<file path="src/rtl/reg_file_sb_pkg.sv">
// Shared defaults and types for the parametrised register file with load scoreboard.
package reg_file_pkg;
  localparam int DEF_DATA_W   = 8;
  localparam int DEF_NUM_REGS = 8;
  localparam int DEF_ADDR_W   = $clog2(DEF_NUM_REGS);
  localparam int DEF_RS_W     = 2;

  typedef logic [DEF_DATA_W-1:0] data_t;
  typedef logic [DEF_ADDR_W-1:0] reg_idx_t;

  typedef enum logic {
    SB_IDLE = 1'b0,
    SB_PEND = 1'b1
  } sb_state_e;
endpackage

</file>
<file path="src/rtl/reg_file_sb_if.sv">
// Pipeline-side bus of the register file: decode reads, writeback ports and load handshake.
interface reg_file_sb_if
  import reg_file_pkg::*;
#(
  parameter int DATA_W = DEF_DATA_W,
  parameter int ADDR_W = DEF_ADDR_W,
  parameter int RS_W   = DEF_RS_W
) ();
  logic [RS_W-1:0]   rs;
  logic [ADDR_W-1:0] rt;
  logic [DATA_W-1:0] rs_val_o;
  logic [DATA_W-1:0] rt_val_o;
  logic              write_enable;
  logic [ADDR_W-1:0] wr_addr;
  logic [DATA_W-1:0] write_data;
  logic              cout_write_enable;
  logic [DATA_W-1:0] cout_data;
  logic              ld_issue;
  logic [ADDR_W-1:0] ld_dest;
  logic              ld_valid;
  logic [DATA_W-1:0] ld_data;
  logic              ld_busy_o;
  logic              hazard_o;

  modport master (
    output rs, rt, write_enable, wr_addr, write_data, cout_write_enable, cout_data,
           ld_issue, ld_dest, ld_valid, ld_data,
    input  rs_val_o, rt_val_o, ld_busy_o, hazard_o
  );

  modport slave (
    input  rs, rt, write_enable, wr_addr, write_data, cout_write_enable, cout_data,
           ld_issue, ld_dest, ld_valid, ld_data,
    output rs_val_o, rt_val_o, ld_busy_o, hazard_o
  );
endinterface

</file>
<file path="src/rtl/reg_file_sb_ld_scoreboard.sv">
// Single-entry load scoreboard: tracks one outstanding load and flags hazards against it.
//   state   | meaning
//   SB_IDLE | no load outstanding, ld_valid ignored
//   SB_PEND | load outstanding, pend_q holds its destination register
module ld_scoreboard
  import reg_file_pkg::*;
#(
  parameter int ADDR_W = DEF_ADDR_W,
  parameter int RS_W   = DEF_RS_W
) (
  input  logic              clk,
  input  logic              reset,
  input  logic              ld_issue_i,
  input  logic [ADDR_W-1:0] ld_dest_i,
  input  logic              ld_valid_i,
  input  logic [RS_W-1:0]   rs_i,
  input  logic [ADDR_W-1:0] rt_i,
  input  logic              write_enable_i,
  input  logic [ADDR_W-1:0] wr_addr_i,
  output logic              ld_busy_o,
  output logic [ADDR_W-1:0] pend_o,
  output logic              hazard_o
);
  sb_state_e         state_q;
  logic [ADDR_W-1:0] pend_q;

  always_ff @(posedge clk or posedge reset) begin
    if (reset) begin
      state_q <= SB_IDLE;
      pend_q  <= '0;
    end else begin
      case (state_q)
        SB_IDLE: begin
          if (ld_issue_i) begin
            state_q <= SB_PEND;
            pend_q  <= ld_dest_i;
          end
        end
        SB_PEND: begin
          // a return with a fresh issue chains straight into the next load
          if (ld_valid_i) begin
            if (ld_issue_i) pend_q <= ld_dest_i;
            else            state_q <= SB_IDLE;
          end
        end
        default: state_q <= SB_IDLE;
      endcase
    end
  end

  assign ld_busy_o = (state_q == SB_PEND);
  assign pend_o    = pend_q;
  assign hazard_o  = ld_busy_o && ((ADDR_W'(rs_i) == pend_q) || (rt_i == pend_q) ||
                                   (write_enable_i && (wr_addr_i == pend_q)));

`ifndef SYNTHESIS
  a_no_issue_while_pend: assert property (@(posedge clk) disable iff (reset)
    (state_q == SB_PEND && ld_issue_i) |-> ld_valid_i)
    else $error("ld_issue while a load is already pending");
`endif
endmodule

</file>
<file path="src/rtl/reg_file_sb.sv">
// Parametrised two-read register file with carry port, optional write bypass and load writeback.
module reg_file_sb
  import reg_file_pkg::*;
#(
  parameter int DATA_W   = DEF_DATA_W,
  parameter int NUM_REGS = DEF_NUM_REGS,
  parameter int RS_W     = DEF_RS_W,
  parameter int COUT_IDX = NUM_REGS - 1,
  parameter int BYPASS   = 1
) (
  input logic         clk,
  input logic         reset,
  reg_file_sb_if.slave bus
);
  localparam int ADDR_W = $clog2(NUM_REGS);
  localparam logic [ADDR_W-1:0] COUT_ADDR = ADDR_W'(COUT_IDX);

  logic [DATA_W-1:0] rf_q [NUM_REGS];
  logic [DATA_W-1:0] rf_d [NUM_REGS];
  logic              ld_busy;
  logic [ADDR_W-1:0] ld_pend;
  logic              ld_wr_en;
  logic [ADDR_W-1:0] rs_addr;

  ld_scoreboard #(.ADDR_W(ADDR_W), .RS_W(RS_W)) u_sb (
    .clk            (clk),
    .reset          (reset),
    .ld_issue_i     (bus.ld_issue),
    .ld_dest_i      (bus.ld_dest),
    .ld_valid_i     (bus.ld_valid),
    .rs_i           (bus.rs),
    .rt_i           (bus.rt),
    .write_enable_i (bus.write_enable),
    .wr_addr_i      (bus.wr_addr),
    .ld_busy_o      (ld_busy),
    .pend_o         (ld_pend),
    .hazard_o       (bus.hazard_o)
  );

  assign ld_wr_en = bus.ld_valid && ld_busy;

  // later assignments win: load < cout < primary
  always_comb begin
    rf_d = rf_q;
    if (!reset) begin
      if (ld_wr_en)              rf_d[ld_pend]   = bus.ld_data;
      if (bus.cout_write_enable) rf_d[COUT_ADDR] = bus.cout_data;
      if (bus.write_enable)      rf_d[bus.wr_addr] = bus.write_data;
    end
  end

  always_ff @(posedge clk or posedge reset) begin
    if (reset) begin
      for (int i = 0; i < NUM_REGS; i++) rf_q[i] <= '0;
    end else begin
      rf_q <= rf_d;
    end
  end

  assign rs_addr = ADDR_W'(bus.rs);

  generate
    if (BYPASS != 0) begin : g_bypass
      assign bus.rs_val_o = rf_d[rs_addr];
      assign bus.rt_val_o = rf_d[bus.rt];
    end else begin : g_no_bypass
      assign bus.rs_val_o = rf_q[rs_addr];
      assign bus.rt_val_o = rf_q[bus.rt];
    end
  endgenerate

  assign bus.ld_busy_o = ld_busy;
endmodule

</file>
<file path="src/flat_wrapper.sv">
// flat-port wrapper written by rule: the top's interface ports become plain ports
module reg_file_sb_flat import reg_file_pkg::*;
#(
  parameter int DATA_W   = DEF_DATA_W,
  parameter int NUM_REGS = DEF_NUM_REGS,
  parameter int RS_W     = DEF_RS_W,
  parameter int COUT_IDX = NUM_REGS - 1,
  parameter int BYPASS   = 1
)
  (clk, reset, bus_rs, bus_rt, bus_write_enable, bus_wr_addr, bus_write_data, bus_cout_write_enable, bus_cout_data, bus_ld_issue, bus_ld_dest, bus_ld_valid, bus_ld_data, bus_rs_val_o, bus_rt_val_o, bus_ld_busy_o, bus_hazard_o);
  reg_file_sb_if #(.DATA_W(DATA_W), .RS_W(RS_W)) bus_i ();
  input logic clk;
  input logic reset;
  input wire logic [$bits(bus_i.rs)-1:0] bus_rs;
  input wire logic [$bits(bus_i.rt)-1:0] bus_rt;
  input wire logic [$bits(bus_i.write_enable)-1:0] bus_write_enable;
  input wire logic [$bits(bus_i.wr_addr)-1:0] bus_wr_addr;
  input wire logic [$bits(bus_i.write_data)-1:0] bus_write_data;
  input wire logic [$bits(bus_i.cout_write_enable)-1:0] bus_cout_write_enable;
  input wire logic [$bits(bus_i.cout_data)-1:0] bus_cout_data;
  input wire logic [$bits(bus_i.ld_issue)-1:0] bus_ld_issue;
  input wire logic [$bits(bus_i.ld_dest)-1:0] bus_ld_dest;
  input wire logic [$bits(bus_i.ld_valid)-1:0] bus_ld_valid;
  input wire logic [$bits(bus_i.ld_data)-1:0] bus_ld_data;
  output wire logic [$bits(bus_i.rs_val_o)-1:0] bus_rs_val_o;
  output wire logic [$bits(bus_i.rt_val_o)-1:0] bus_rt_val_o;
  output wire logic [$bits(bus_i.ld_busy_o)-1:0] bus_ld_busy_o;
  output wire logic [$bits(bus_i.hazard_o)-1:0] bus_hazard_o;
  assign bus_i.rs = bus_rs;
  assign bus_i.rt = bus_rt;
  assign bus_i.write_enable = bus_write_enable;
  assign bus_i.wr_addr = bus_wr_addr;
  assign bus_i.write_data = bus_write_data;
  assign bus_i.cout_write_enable = bus_cout_write_enable;
  assign bus_i.cout_data = bus_cout_data;
  assign bus_i.ld_issue = bus_ld_issue;
  assign bus_i.ld_dest = bus_ld_dest;
  assign bus_i.ld_valid = bus_ld_valid;
  assign bus_i.ld_data = bus_ld_data;
  assign bus_rs_val_o = bus_i.rs_val_o;
  assign bus_rt_val_o = bus_i.rt_val_o;
  assign bus_ld_busy_o = bus_i.ld_busy_o;
  assign bus_hazard_o = bus_i.hazard_o;
  reg_file_sb #(.DATA_W(DATA_W), .NUM_REGS(NUM_REGS), .RS_W(RS_W), .COUT_IDX(COUT_IDX), .BYPASS(BYPASS)) u_core (.clk(clk), .reset(reset), .bus(bus_i));
endmodule
</file>
<file path="config.mk">
export PLATFORM = ihp-sg13g2
export DESIGN_NAME = reg_file_sb_flat
export DESIGN_NICKNAME = d
export VERILOG_FILES = /design/src/rtl/reg_file_sb_pkg.sv /design/src/rtl/reg_file_sb_if.sv /design/src/rtl/reg_file_sb_ld_scoreboard.sv /design/src/rtl/reg_file_sb.sv /design/src/flat_wrapper.sv
export SDC_FILE = /design/constraint.sdc
export NUM_CORES = 1
export LEC_CHECK = 0
export BUFFER_PORTS_ARGS = -buffer_cell sg13g2_buf_2
export CAP_MARGIN = 30
export CORE_MARGIN = 22
export CORE_UTILIZATION = 35
export CTS_BUF_LIST = sg13g2_buf_4 sg13g2_buf_8
export CTS_CLUSTER_DIAMETER = 40
export DETAILED_ROUTE_END_ITERATION = 7
export PLACE_DENSITY = 0.65
export SLEW_MARGIN = 20
export SYNTH_ARGS = -nofsm -noshare
export SYNTH_HDL_FRONTEND = slang
export SYNTH_SLANG_ARGS = --single-unit
</file>
<file path="constraint.sdc">
create_clock -name clk -period 2.45 [get_ports clk]
set_input_delay 0.1225 -clock clk [delete_from_list [all_inputs] [get_ports clk]]
set_output_delay 0.1225 -clock clk [all_outputs]
set_load 0.005 [all_outputs]
</file>
* After elaboration in Yosys (flattened, before gate mapping)
Index checks and enable logic that the tools add are counted.
** Word-level totals
- Output and inout bits :: 18
- Input bits :: 41
- Bits in registers :: 68
- Logic and storage cells :: 56
** Cells by class
- Order comparisons :: 6
- Equality and inequality tests :: 4
- Muxes and demuxes :: 24
- Reductions and logical operators :: 7
- Bitwise logic cells :: 5
** Operators with widths (count)
- 64-bit two-way mux :: 4
- 64-bit bitwise mux :: 2
- 8-bit two-way mux :: 8
- 8-bit binary-select mux with 3-bit select :: 2
- 8-bit demux with 3-bit select :: 2
- 4-bit greater-or-equal comparator (second input constant) :: 4
- 3-bit inverter with 4-bit output :: 3
- 4-bit by 1-bit < comparator with 1-bit output (second input constant) :: 2
- 3-bit equality test :: 2
- 3-bit two-way mux :: 2
- 3-bit case mux with 2 select lines :: 1
- 1-bit logical AND :: 5
- 2-bit inverter with 4-bit output :: 1
- 2-bit by 3-bit equality test with 1-bit output :: 1
- 1-bit logical OR :: 2
- 1-bit two-way mux :: 2
- 2-bit != test (second input constant) :: 1
- 1-bit case mux with 2 select lines :: 1
- 1-bit inverter :: 1

* Logic depth before layout (Yosys ltp)
Gate-level depths: netlist (run 1).
- Depth after elaboration :: 16
- Mapped depth :: 10
- Mapped depth without buffers :: 7

* Hierarchy
A second synthesis (run 1) with hierarchy kept.
** Second synthesis, totals
- Cells, all modules :: 656
- Area total of the unflattened synthesis :: 9179.8 um^2
** By module, submodules not included
- reg_file_sb :: sequential area each 3135.3 um^2, times used 1, area each 8717.1 um^2, cells each 631
- ld_scoreboard :: sequential area each 196.0 um^2, times used 1, area each 462.7 um^2, cells each 25

* Least setup slack after synthesis (run 1)
OpenSTA, ideal clock, no wires.
- Path kind :: input -> output
- From :: in reset
- To :: out bus_rt_val_o[0]
- Data required time :: 2.328 ns
- Slack :: 0.112 ns
- Data arrival time :: 2.216 ns
- Stages on the path :: 9
- Buffers on the path :: 2
- Cells stage by stage :: buf_4 inv_1 buf_1 nor2_1 a21o_1 a221oi_1 o21ai_1 o21ai_1 a221oi_1
** Between the ends
- Cells in the longest elaborated chain, start to end :: 4
** Ends and longest elaborated chain
- from (decl) :: RTL line flat_wrapper.sv:13 : input logic reset;
- 64-bit two-way mux :: RTL line reg_file_sb.sv:45 : if (!reset) begin
- 8-bit binary-select mux with 3-bit select :: RTL line reg_file_sb.sv:65 : assign bus.rt_val_o = rf_d[bus.rt];
- 8-bit two-way mux (not written as such) (2 in a row) :: RTL line reg_file_sb.sv:65
- to (decl) :: RTL line flat_wrapper.sv:26 : output wire logic [$bits(bus_i.rt_val_o)-1:0] bus_rt_val_o;
Every way passes these cells. The select of a mux whose other input is x is not followed.

* Final worst setup path (run 1)
- From :: reg u_core.u_sb.pend_q[0], in the netlist u_core.u_sb.pend_o[0]
- To :: out bus_rt_val_o[0]
** Between the ends
- Cells in the longest elaborated chain, start to end :: 16
- Elaborated cells on any way between the ends :: 17
- Classes of those cells :: order compare: 2; mux: 13; bitwise: 1; reduce/logical: 1
** Ends and longest elaborated chain
- from (decl) :: RTL line reg_file_sb_ld_scoreboard.sv:25 : logic [ADDR_W-1:0] pend_q;
- from (signal assigned) :: RTL line reg_file_sb_ld_scoreboard.sv:36 : pend_q <= ld_dest_i;
- from (signal assigned) :: RTL line reg_file_sb_ld_scoreboard.sv:42 : if (ld_issue_i) pend_q <= ld_dest_i;
- 3-bit inverter with 4-bit output (not written as such) * :: RTL line reg_file_sb.sv:46 : if (ld_wr_en) rf_d[ld_pend] = bus.ld_data;
- 4-bit greater-or-equal comparator (not written as such) or 4-bit by 1-bit < comparator with 1-bit output (tied branches) :: RTL line reg_file_sb.sv:46
- 1-bit logical AND (not written as such) :: RTL line reg_file_sb.sv:46
- 8-bit two-way mux (not written as such) :: RTL line reg_file_sb.sv:46
- 8-bit demux with 3-bit select * :: RTL line reg_file_sb.sv:46
- 64-bit bitwise mux * :: RTL line reg_file_sb.sv:46
- 64-bit two-way mux * :: RTL line reg_file_sb.sv:46
- 64-bit two-way mux * :: RTL line reg_file_sb.sv:45
- 8-bit two-way mux :: RTL line reg_file_sb.sv:47 : if (bus.cout_write_enable) rf_d[COUT_ADDR] = bus.cout_data;
- 8-bit two-way mux :: RTL line reg_file_sb.sv:45
- 64-bit bitwise mux :: RTL line reg_file_sb.sv:48 : if (bus.write_enable) rf_d[bus.wr_addr] = bus.write_data;
- 64-bit two-way mux * :: RTL line reg_file_sb.sv:48
- 64-bit two-way mux * :: RTL line reg_file_sb.sv:45
- 8-bit binary-select mux with 3-bit select * :: RTL line reg_file_sb.sv:65
- 8-bit two-way mux (not written as such) * (2 in a row) :: RTL line reg_file_sb.sv:65
Every way passes the cells marked *; elsewhere a longest branch is shown, timed or not. The select of a mux whose other input is x is not followed.

==> flow_summary.json, run 1 <==
{
  "num_vias": 4764,
  "grtUsageTotal_pct": 7.71,
  "dieArea_um2": 39600,
  "cp_top_family": "compound AO/OA/AOI/OAI gates",
  "synth_common_cells": "nor2_1 (90), dfrbpq_1 (68), o21ai_1 (64), a221oi_1 (48), inv_1 (47)",
  "critPathSlowestCell": "nand3_1",
  "synth-seq-area-share_pct": 39.6,
  "synth_top_area_share_pct": 39.6,
  "critPathArrivalTime_ns": 2.07,
  "tns_ns": 0,
  "cts_buffer_depth": 2,
  "final_max_slew_viol_count": 0,
  "rows": 40,
  "rsz0062_at_grt": "no",
  "maxCapViolCount": 0,
  "nets": 688,
  "slew_headroom_pct": 78.1,
  "cts-resized-gates": 0,
  "yosysMostFrequentCell": "nor2_1",
  "dpl-instance-area_um2": 8790,
  "fin_area_um2": 9250,
  "postCtsSetupRepairBufs": 0,
  "drc": 0,
  "fmax_mhz": 457,
  "routed_via_density": 7.25,
  "finalCriticalPeriod_ns": 2.19,
  "status": "complete, but fails checks",
  "cpMostUsedCell": "a221oi_1",
  "cts_hold_buf": 0,
  "fill_cells": 1504,
  "grt_pass1_wl_um": 34200,
  "synth.distinct_cells": 35,
  "ir_drop_mv": 14.8,
  "syn_avg_cell_area_um2": 14.9,
  "fin_crit_sh_pct": 89.3,
  "layout-drive-gt1-share_pct": 13.7,
  "yosysTopAreaCell": "dfrbpq_1",
  "gp_congestion": 0.520,
  "die_x_um": 199,
  "setup-violations-final": 0,
  "crit_path_max_incr_delay_ns": 0.26,
  "worstMarginPinSlew_ns": 0.548,
  "cts.clk_slew.worst_paths_ns": 0.03,
  "yosys-top-cells-area": "dfrbpq_1 (40%), a221oi_1 (8.3%), nor2_1 (7.8%)",
  "initial_core_util_pct": 36.0,
  "cts_buffers": 17,
  "drtPass1Iterations": 5,
  "fin_util_pct": 39.6,
  "p_leak_uw": 0.920,
  "die_h_um": 199,
  "clock-root-buffer": "buf_8",
  "routedWlPerCell_um": 34.5,
  "p_per_area_nw_per_um2": 396,
  "wirelength_um": 22600,
  "h-tree-depth": 4,
  "worst-path-buf-inv": 3,
  "cts_tree": "built",
  "cp_max_fo": 8,
  "clock_sinks": 68,
  "coreArea_um2": 23400,
  "clock_skew_ns": 0.00627,
  "drv_fanout": 1,
  "synthesis.nets": 605,
  "crit_type": "reg -> out",
  "drt_iter0_drc": 409,
  "synthToLayoutAreaGrowth_pct": 9.96,
  "violations": "max-fanout violations",
  "drt.antenna.violating_nets": 0,
  "insertion_delay_ns": 0.23,
  "ys_warn_count": 1,
  "syn_inst": 564,
  "io_buffers": 58,
  "synth_flop_cell": "dfrbpq_1",
  "crit_chain": "nand3_1 > buf_1 > or2_1 > buf_1 > a221oi_1 > a221oi_1 > o21ai_1 > o21ai_1 > a221oi_1 > buf_2",
  "syn_area_um2": 8420,
  "hold_viol_final": 0,
  "diodes": 0,
  "grt_max_degree": 17,
  "io_pins": 59,
  "end_kind": "primary output",
  "taps": 0,
  "cp-start-kind": "register",
  "grt_pass1_vias": 4716,
  "ys_seq_elements": 68,
  "gr-total-overflow": 0,
  "hp-class": "in -> reg",
  "cp.required_ns": 2.33,
  "antenna_found_initial": 0,
  "hpwl_um": 17900
}
[metrics by stage]
| stage | hold WS (ns) | worst slack (ns) | std cells | power (uW) |
|---|---|---|---|---|
| after floorplan | 0.219 | 0.112 | 564 | 2540 |
| after global placement | 0.288 | 0.526 | 628 | 2790 |
| after detailed placement | 0.294 | 0.510 | 628 | 2800 |
| after CTS | 0.0506 | 0.254 | 657 | 3670 |
| after global routing | 0.0564 | 0.0592 | 657 | 3820 |
| final | 0.0630 | 0.261 | 657 | 3670 |
[kinds of logic (layout without fill, tap and decap cells)]
logic type                Yosys count  in the layout  synth area share (%)
and+or+nand+nor                   237            237                  25.6
xor gates and xnor gates            6              6                  1.04
buffers and inverters              91            184                  9.21
muxes                              11             11                  4.29
DFF                                68             68                  39.6
AOI/OAI and AO/OA                 151            151                  20.3
[layout by cell type (no fill, tap or decap), types with 8 or more instances in the layout]
cell / n
a22oi_1: 16
buf_8: 17
nand2b_1: 18
dfrbpq_1: 68
a221oi_1: 48
o21ai_1: 64
nor4_1: 14
a21oi_1: 9
buf_2: 59
inv_1: 59
a21o_1: 14
nor3_1: 43
nor3_2: 8
nor2_1: 90
or2_1: 12
nand2_1: 15
or3_1: 8
buf_1: 49
mux4_1: 8
[registers in the layout, indices dropped and copies added, names as in the netlist]
signal and flops:
u_core.rf_q 64, u_core.u_sb.pend_o 3, u_core.u_sb.ld_busy_o 1
[area by class of cell]
class	count	area (um2)	area share (%)
Sequential cell	68	3330	36.0
Inverter	47	256	2.76
Clock buffer	17	401	4.33
Clock inverter	12	65.3	0.706
Multi-Input combinational cell	405	4310	46.6
Timing Repair Buffer	108	891	9.63
[where the power goes]
part | switching [uW] | internal, uW
logic | 447 | 342
registers | 75.7 | 1940
clock network | 345 | 519
total | 868 | 2800
[worst register-to-register path: cells and delay by family (launching register included)]
| family | cells | stage delay, ns |
|---|---|---|
| AO/OA/AOI/OAI | 1 | 0.28 |
| flip-flops | 1 | 0.22 |
| AND/OR/NAND/NOR | 3 | 0.95 |
[metal layers]
metal	track usage, %	up-vias	wire length, um
Metal4	0.305	5	1320
Metal2	18.5	2254	11000
Metal3	12.6	228	10300
Metal5	0.0887	-	77
Metal1	-	2277	-
[path summary, 6_finish.rpt]
check / startpoint / slack, ns / end / cells after the start
max in group asynchronous: reset / 1.27 / u_core.rf_q[11]$_DFF_PP0_ / 6
min reg2reg: u_core.rf_q[39]$_DFF_PP0_ / 0.33 / u_core.rf_q[39]$_DFF_PP0_ / 2
min: bus_ld_issue / 0.06 / u_core.u_sb.ld_busy_o$_DFF_PP0_ / 2
max: u_core.u_sb.pend_o[0]$_DFFE_PP0P_ / 0.26 / bus_rt_val_o[0] / 10
max reg2reg: u_core.u_sb.pend_o[0]$_DFFE_PP0P_ / 0.81 / u_core.rf_q[43]$_DFF_PP0_ / 4
min in group asynchronous: reset / 0.64 / u_core.rf_q[29]$_DFF_PP0_ / 4
Note: power is estimated with default switching activity, not from simulation.
==> run 2: changes to the inputs <==
--- a/config.mk
+++ b/config.mk
@@ -7,12 +7,14 @@
 export LEC_CHECK = 0
 export BUFFER_PORTS_ARGS = -buffer_cell sg13g2_buf_2
 export CAP_MARGIN = 30
+export CELL_PAD_IN_SITES_DETAIL_PLACEMENT = 2
+export CELL_PAD_IN_SITES_GLOBAL_PLACEMENT = 2
 export CORE_MARGIN = 22
 export CORE_UTILIZATION = 35
 export CTS_BUF_LIST = sg13g2_buf_4 sg13g2_buf_8
 export CTS_CLUSTER_DIAMETER = 40
 export DETAILED_ROUTE_END_ITERATION = 7
-export PLACE_DENSITY = 0.65
+export PLACE_DENSITY = 0.88
 export SLEW_MARGIN = 20
 export SYNTH_ARGS = -nofsm -noshare
 export SYNTH_HDL_FRONTEND = slang
==> run 2 against run 1 <==
Net effect:
- the flow still finishes with violations (max-fanout violations)
- flip-flop and latch count is the same
- non-clock buffer count shrank 1
- clock power grew 0.6%
- die area is the same
- sequential share of layout area is essentially flat
- sequential power is essentially flat
- critical path type unchanged
- critical endpoint is now bus_rt_val_o[5]
- largest cell class unchanged
- highest routed layer unchanged
==> flow_summary.json, run 2 (same netlist as run 1, synthesis figures left out) <==
{
  "io_buffers": 58,
  "gp_congestion": 0.537,
  "crit_type": "reg -> out",
  "grt_pass1_vias": 5071,
  "cts_hold_buf": 0,
  "hpwl_um": 20600,
  "rows": 40,
  "fin_util_pct": 39.6,
  "final_cell_mix": "nor2_1 (90), dfrbpq_1 (68), o21ai_1 (64)",
  "slew_headroom_pct": 76.1,
  "insertion_delay_ns": 0.23,
  "diodes": 0,
  "maxCapViolCount": 0,
  "nets": 687,
  "end_kind": "primary output",
  "fin_crit_sh_pct": 93.0,
  "largest_reg_flops": 64,
  "worstMarginPinSlew_ns": 0.600,
  "dieArea_um2": 39600,
  "grt_pass1_wl_um": 39700,
  "rsz0062_at_grt": "no",
  "top_register": "u_core.rf_q",
  "layout-drive-gt1-share_pct": 13.6,
  "postCtsSetupRepairBufs": 0,
  "cts_tree": "built",
  "drtPass1Iterations": 5,
  "antenna_found_initial": 0,
  "hp-class": "in -> reg",
  "setup-violations-final": 0,
  "cts_buffer_depth": 2,
  "gr-total-overflow": 0,
  "synthToLayoutAreaGrowth_pct": 9.85,
  "p_per_area_nw_per_um2": 403,
  "finalCriticalPeriod_ns": 2.28,
  "drv_fanout": 1,
  "drt_iter0_drc": 330,
  "p_leak_uw": 0.913,
  "cts_buffers": 17,
  "clock_sinks": 68,
  "clock_skew_ns": 0.00595,
  "final_max_slew_viol_count": 0,
  "final_common_cell": "nor2_1",
  "cp.required_ns": 2.33,
  "ir_drop_mv": 3.96,
  "hold_viol_final": 0,
  "fmax_mhz": 439,
  "tns_ns": 0,
  "critPathArrivalTime_ns": 2.16,
  "die_h_um": 199,
  "wirelength_um": 26100,
  "io_pins": 59,
  "routedWlPerCell_um": 39.8,
  "die_x_um": 199,
  "drt.antenna.violating_nets": 0,
  "h-tree-depth": 4,
  "routed_via_density": 7.40,
  "grtUsageTotal_pct": 8.97,
  "dpl-instance-area_um2": 8780,
  "initial_core_util_pct": 36.0,
  "status": "complete, but fails checks",
  "drc": 0,
  "cp_max_fo": 8,
  "grt_max_degree": 17,
  "cts.clk_slew.worst_paths_ns": 0.03,
  "coreArea_um2": 23400,
  "fin_area_um2": 9240,
  "clock-root-buffer": "buf_8",
  "taps": 0,
  "cts-resized-gates": 0,
  "num_vias": 4852,
  "violations": "max-fanout violations",
  "cp-start-kind": "register"
}
[run 2: cell count changes in the layout (fill, tap and decap cells not counted), sizes merged]
cell and change:
buf -1
[run 2: worst max-delay path, stage by stage, from the launching register on]
cell and delay, ns:
dfrbpq_1 0.22, nand3b_1 0.38, nor3_2 0.38, or2_1 0.29, o21ai_1 0.17, o21ai_1 0.15, o21ai_1 0.07, a221oi_1 0.13
buf_2 0.13
[run 2: layer usage]
metal   wire length [um]  GRT usage [%]  vias up
Metal5                25              0        -
Metal4              1240          0.102        2
Metal3             11500           14.0      188
Metal2             13400           22.8     2380
Metal1                 -              -     2282
[run 2: cell type report]
| type | instances | area (um2) |
|---|---|---|
| clock buffers | 17 | 401 |
| multi-input cells | 405 | 4310 |
| inverters | 47 | 256 |
| flip-flops and latches | 68 | 3330 |
| fillers | 1585 | 14100 |
| repair buffers | 107 | 882 |
| clock inverters | 12 | 65.3 |
[run 2: power breakdown]
part / total [uW] / internal (uW) / switching (uW)
Clock: 870 / 519 / 350
Sequential: 2020 / 1940 / 78.6
Combinational: 841 / 342 / 499
Total: 3730 / 2800 / 927
[run 2: final timing paths]
| path | from | to | slack, ns | depth (start not counted) |
|---|---|---|---|---|
| max | u_core.u_sb.pend_o[0]$_DFFE_PP0P_ | bus_rt_val_o[5] | 0.17 | 8 |
| min | bus_ld_issue | u_core.u_sb.ld_busy_o$_DFF_PP0_ | 0.07 | 2 |
| max reg2reg | u_core.u_sb.pend_o[0]$_DFFE_PP0P_ | u_core.rf_q[45]$_DFF_PP0_ | 0.80 | 4 |
| min reg2reg | u_core.u_sb.pend_o[1]$_DFFE_PP0P_ | u_core.u_sb.pend_o[1]$_DFFE_PP0P_ | 0.32 | 1 |
| max in group asynchronous | reset | u_core.rf_q[3]$_DFF_PP0_ | 0.90 | 7 |
| min in group asynchronous | reset | u_core.rf_q[7]$_DFF_PP0_ | 0.54 | 3 |
[run 2: per-stage QoR]
step	instances	setup WS, ns	total power, uW	hold slack, ns
after detailed placement	627	0.472	2850	0.307
final	656	0.171	3730	0.0721
after floorplan	564	0.112	2540	0.219
after global placement	627	0.573	2790	0.289
after CTS	656	0.208	3730	0.0595
after global routing	656	0.0692	3870	0.0562
==> run 3: changes to the inputs <==
--- a/config.mk
+++ b/config.mk
@@ -15,6 +15,8 @@
 export CTS_CLUSTER_DIAMETER = 40
 export DETAILED_ROUTE_END_ITERATION = 7
 export PLACE_DENSITY = 0.88
+export RECOVER_POWER = 100
+export SETUP_SLACK_MARGIN = 0.5
 export SLEW_MARGIN = 20
 export SYNTH_ARGS = -nofsm -noshare
 export SYNTH_HDL_FRONTEND = slang
==> run 3 against run 2 <==
Net effect:
- the flow still finishes with violations (max-fanout violations)
- largest cell class unchanged
- clock skew about the same
- register-to-register slack improved by 0.09 ns
- worst hold slack got worse by 0.013 ns
- utilization increased by 2.2 points
- setup slack improved by 0.18 ns
- flip-flop and latch count unchanged
- critical path depth unchanged
- combinational power increased by 9.2%
- cell area increased by 5.7%
- sequential share of layout area decreased by 1.9 points
- largest power group unchanged
- wire length increased by 14%
- global-route usage increased by 0.36 points
==> flow_summary.json, run 3 (same netlist as run 1, synthesis figures left out) <==
{
  "crit_start": "u_core.u_sb.ld_busy_o$_DFF_PP0_",
  "fin_crit_sh_pct": 85.7,
  "worst-path-buf-inv": 2,
  "synthToLayoutAreaGrowth_pct": 16.1,
  "end_kind": "primary output",
  "nets": 736,
  "status": "complete, but fails checks",
  "io_pins": 59,
  "critPathArrivalTime_ns": 1.98,
  "grt_pass1_wl_um": 41000,
  "slew_headroom_pct": 81.3,
  "fmax_mhz": 477,
  "cp_top_family": "simple AND/OR/NAND/NOR gates",
  "rrSetupSlack_ns": 0.89,
  "cts_buffer_depth": 2,
  "final_max_slew_viol_count": 0,
  "setup-violations-final": 0,
  "crit_type": "reg -> out",
  "insertion_delay_ns": 0.23,
  "r2r_end": "u_core.rf_q[40]$_DFF_PP0_",
  "gp_congestion": 0.530,
  "top_register": "u_core.rf_q",
  "taps": 0,
  "gr-total-overflow": 0,
  "crit_path_end": "bus_rt_val_o[2]",
  "finalCriticalPeriod_ns": 2.10,
  "cp.required_ns": 2.33,
  "largest_reg_flops": 64,
  "p_seq_share_pct": 52.9,
  "final_cell_mix": "buf_1 (100), nor2_1 (90), dfrbpq_1 (66)",
  "p_per_area_nw_per_um2": 391,
  "critPathSlowestCell": "nor2_1",
  "cts_buffers": 17,
  "comb_power_share_pct": 24.0,
  "wl_metal2_um": 15000,
  "drt_iter0_drc": 397,
  "drt.antenna.violating_nets": 0,
  "hp-class": "in -> reg",
  "rows": 40,
  "die_x_um": 199,
  "grtUsageTotal_pct": 9.33,
  "wl_metal3_um": 12500,
  "cts_hold_buf": 0,
  "io_buffers": 58,
  "cp.depth": 8,
  "initial_core_util_pct": 36.0,
  "cts_tree": "built",
  "p_leak_uw": 0.884,
  "layout-drive-gt1-share_pct": 13.2,
  "dpl_worst_slack_ns": 0.478,
  "die_h_um": 199,
  "p_int_uw": 2830,
  "netSwitchingPower_uw": 989,
  "h-tree-depth": 4,
  "clock_sinks": 68,
  "fin_util_pct": 41.8,
  "antenna_found_initial": 0,
  "tns_ns": 0,
  "dieArea_um2": 39600,
  "worstMarginPinSlew_ns": 0.468,
  "num_vias": 5323,
  "hold_viol_final": 0,
  "drv_fanout": 1,
  "crit_path_max_incr_delay_ns": 0.35,
  "rsz0062_at_grt": "yes",
  "clkPwrFrac_pct": 23.1,
  "setup_ws_ns": 0.351,
  "cp_max_fo": 7,
  "diodes": 0,
  "clock-root-buffer": "buf_8",
  "cp-start-kind": "register",
  "violations": "max-fanout violations",
  "final_common_cell": "buf_1",
  "routedWlPerCell_um": 42.2,
  "routed_via_density": 7.55,
  "p_total_uw": 3820,
  "wl_metal4_um": 2190,
  "clock_skew_ns": 0.00595,
  "switching_share_pct": 25.9,
  "fill_cells": 1606,
  "r2r-start": "u_core.u_sb.ld_busy_o$_DFF_PP0_",
  "cts.clk_slew.worst_paths_ns": 0.03,
  "drtPass1Iterations": 5,
  "hpwl_um": 20800,
  "ff2ff_path_depth": 5,
  "wirelength_um": 29800,
  "grt_max_degree": 17,
  "maxCapViolCount": 0,
  "crit_chain": "nand3b_1 > buf_1 > or3_2 > nor2_1 > a221oi_1 > o21ai_1 > a221oi_1 > buf_1",
  "ir_drop_mv": 7.84,
  "grt_pass1_vias": 5223,
  "coreArea_um2": 23400,
  "drc": 0
}
-- run 3: changes by cell type in the layout (fill, tap and decap cells not counted), moves of 2 or more --
cell,delta
dfrbpq_1,-2
buf_2,-12
buf_8,+10
nand2b_1,-3
buf_1,+51
nand2b_2,+3
dfrbpq_2,+2
-- run 3: per-layer routing --
layer / vias to the layer above / track usage (%) / part of all wire [%]
Metal2: 2662 / 23.6 / 51
Metal5: - / 0 / 0
Metal3: 277 / 14.5 / 42
Metal4: 0 / 0.317 / 7.4
Metal1: 2384 / - / -
-- run 3: worst min-delay path by stage --
stage / startpoint / to / cells after the start / slack, ns
6_report: bus_ld_issue / u_core.u_sb.ld_busy_o$_DFF_PP0_ / 2 / 0.06
4_1_cts: bus_ld_issue / u_core.u_sb.ld_busy_o$_DFF_PP0_ / 2 / 0.05
5_1_grt: bus_ld_issue / u_core.u_sb.ld_busy_o$_DFF_PP0_ / 2 / 0.05
2_1_floorplan: bus_ld_issue / u_core.u_sb.ld_busy_o$_DFF_PP0_ / 1 / 0.22
3_5_place_dp: bus_ld_issue / u_core.u_sb.ld_busy_o$_DFF_PP0_ / 2 / 0.30
3_3_place_gp: bus_ld_issue / u_core.u_sb.ld_busy_o$_DFF_PP0_ / 2 / 0.29
-- run 3: final cells by class --
type	count	area, um2	area share [%]
clock buffer	17	401	4.10
clock inverter	12	65.3	0.669
inverter	47	256	2.62
multi-input combinational	405	4330	44.4
sequential	68	3330	34.1
timing repair buffer	156	1380	14.1
-- run 3: power by group through the flow --
stage / registers, uW / logic (uW) / clock network [uW]
finish: 2020 / 918 / 881
global route: 2040 / 995 / 932
CTS: 2020 / 868 / 879
detailed placement: 2030 / 829 / 0
global placement: 2020 / 782 / 0
floorplan: 1990 / 546 / 0
-- run 3: timing repair --
item	in CTS	in global routing
setup buffers	14	35
resized for setup	12	27
endpoints found under the setup margin	16	16
pin swaps	10	27
gates cloned	0	0
-- run 3: through the flow --
stage          instances  hold slack (ns)  area, um2
4_1_cts              670           0.0525       9500
3_5_place_dp         627            0.303       8780
3_3_place_gp         627            0.287       8780
6_report             705           0.0590       9770
5_1_grt              705           0.0453       9770
2_1_floorplan        564            0.219       8420
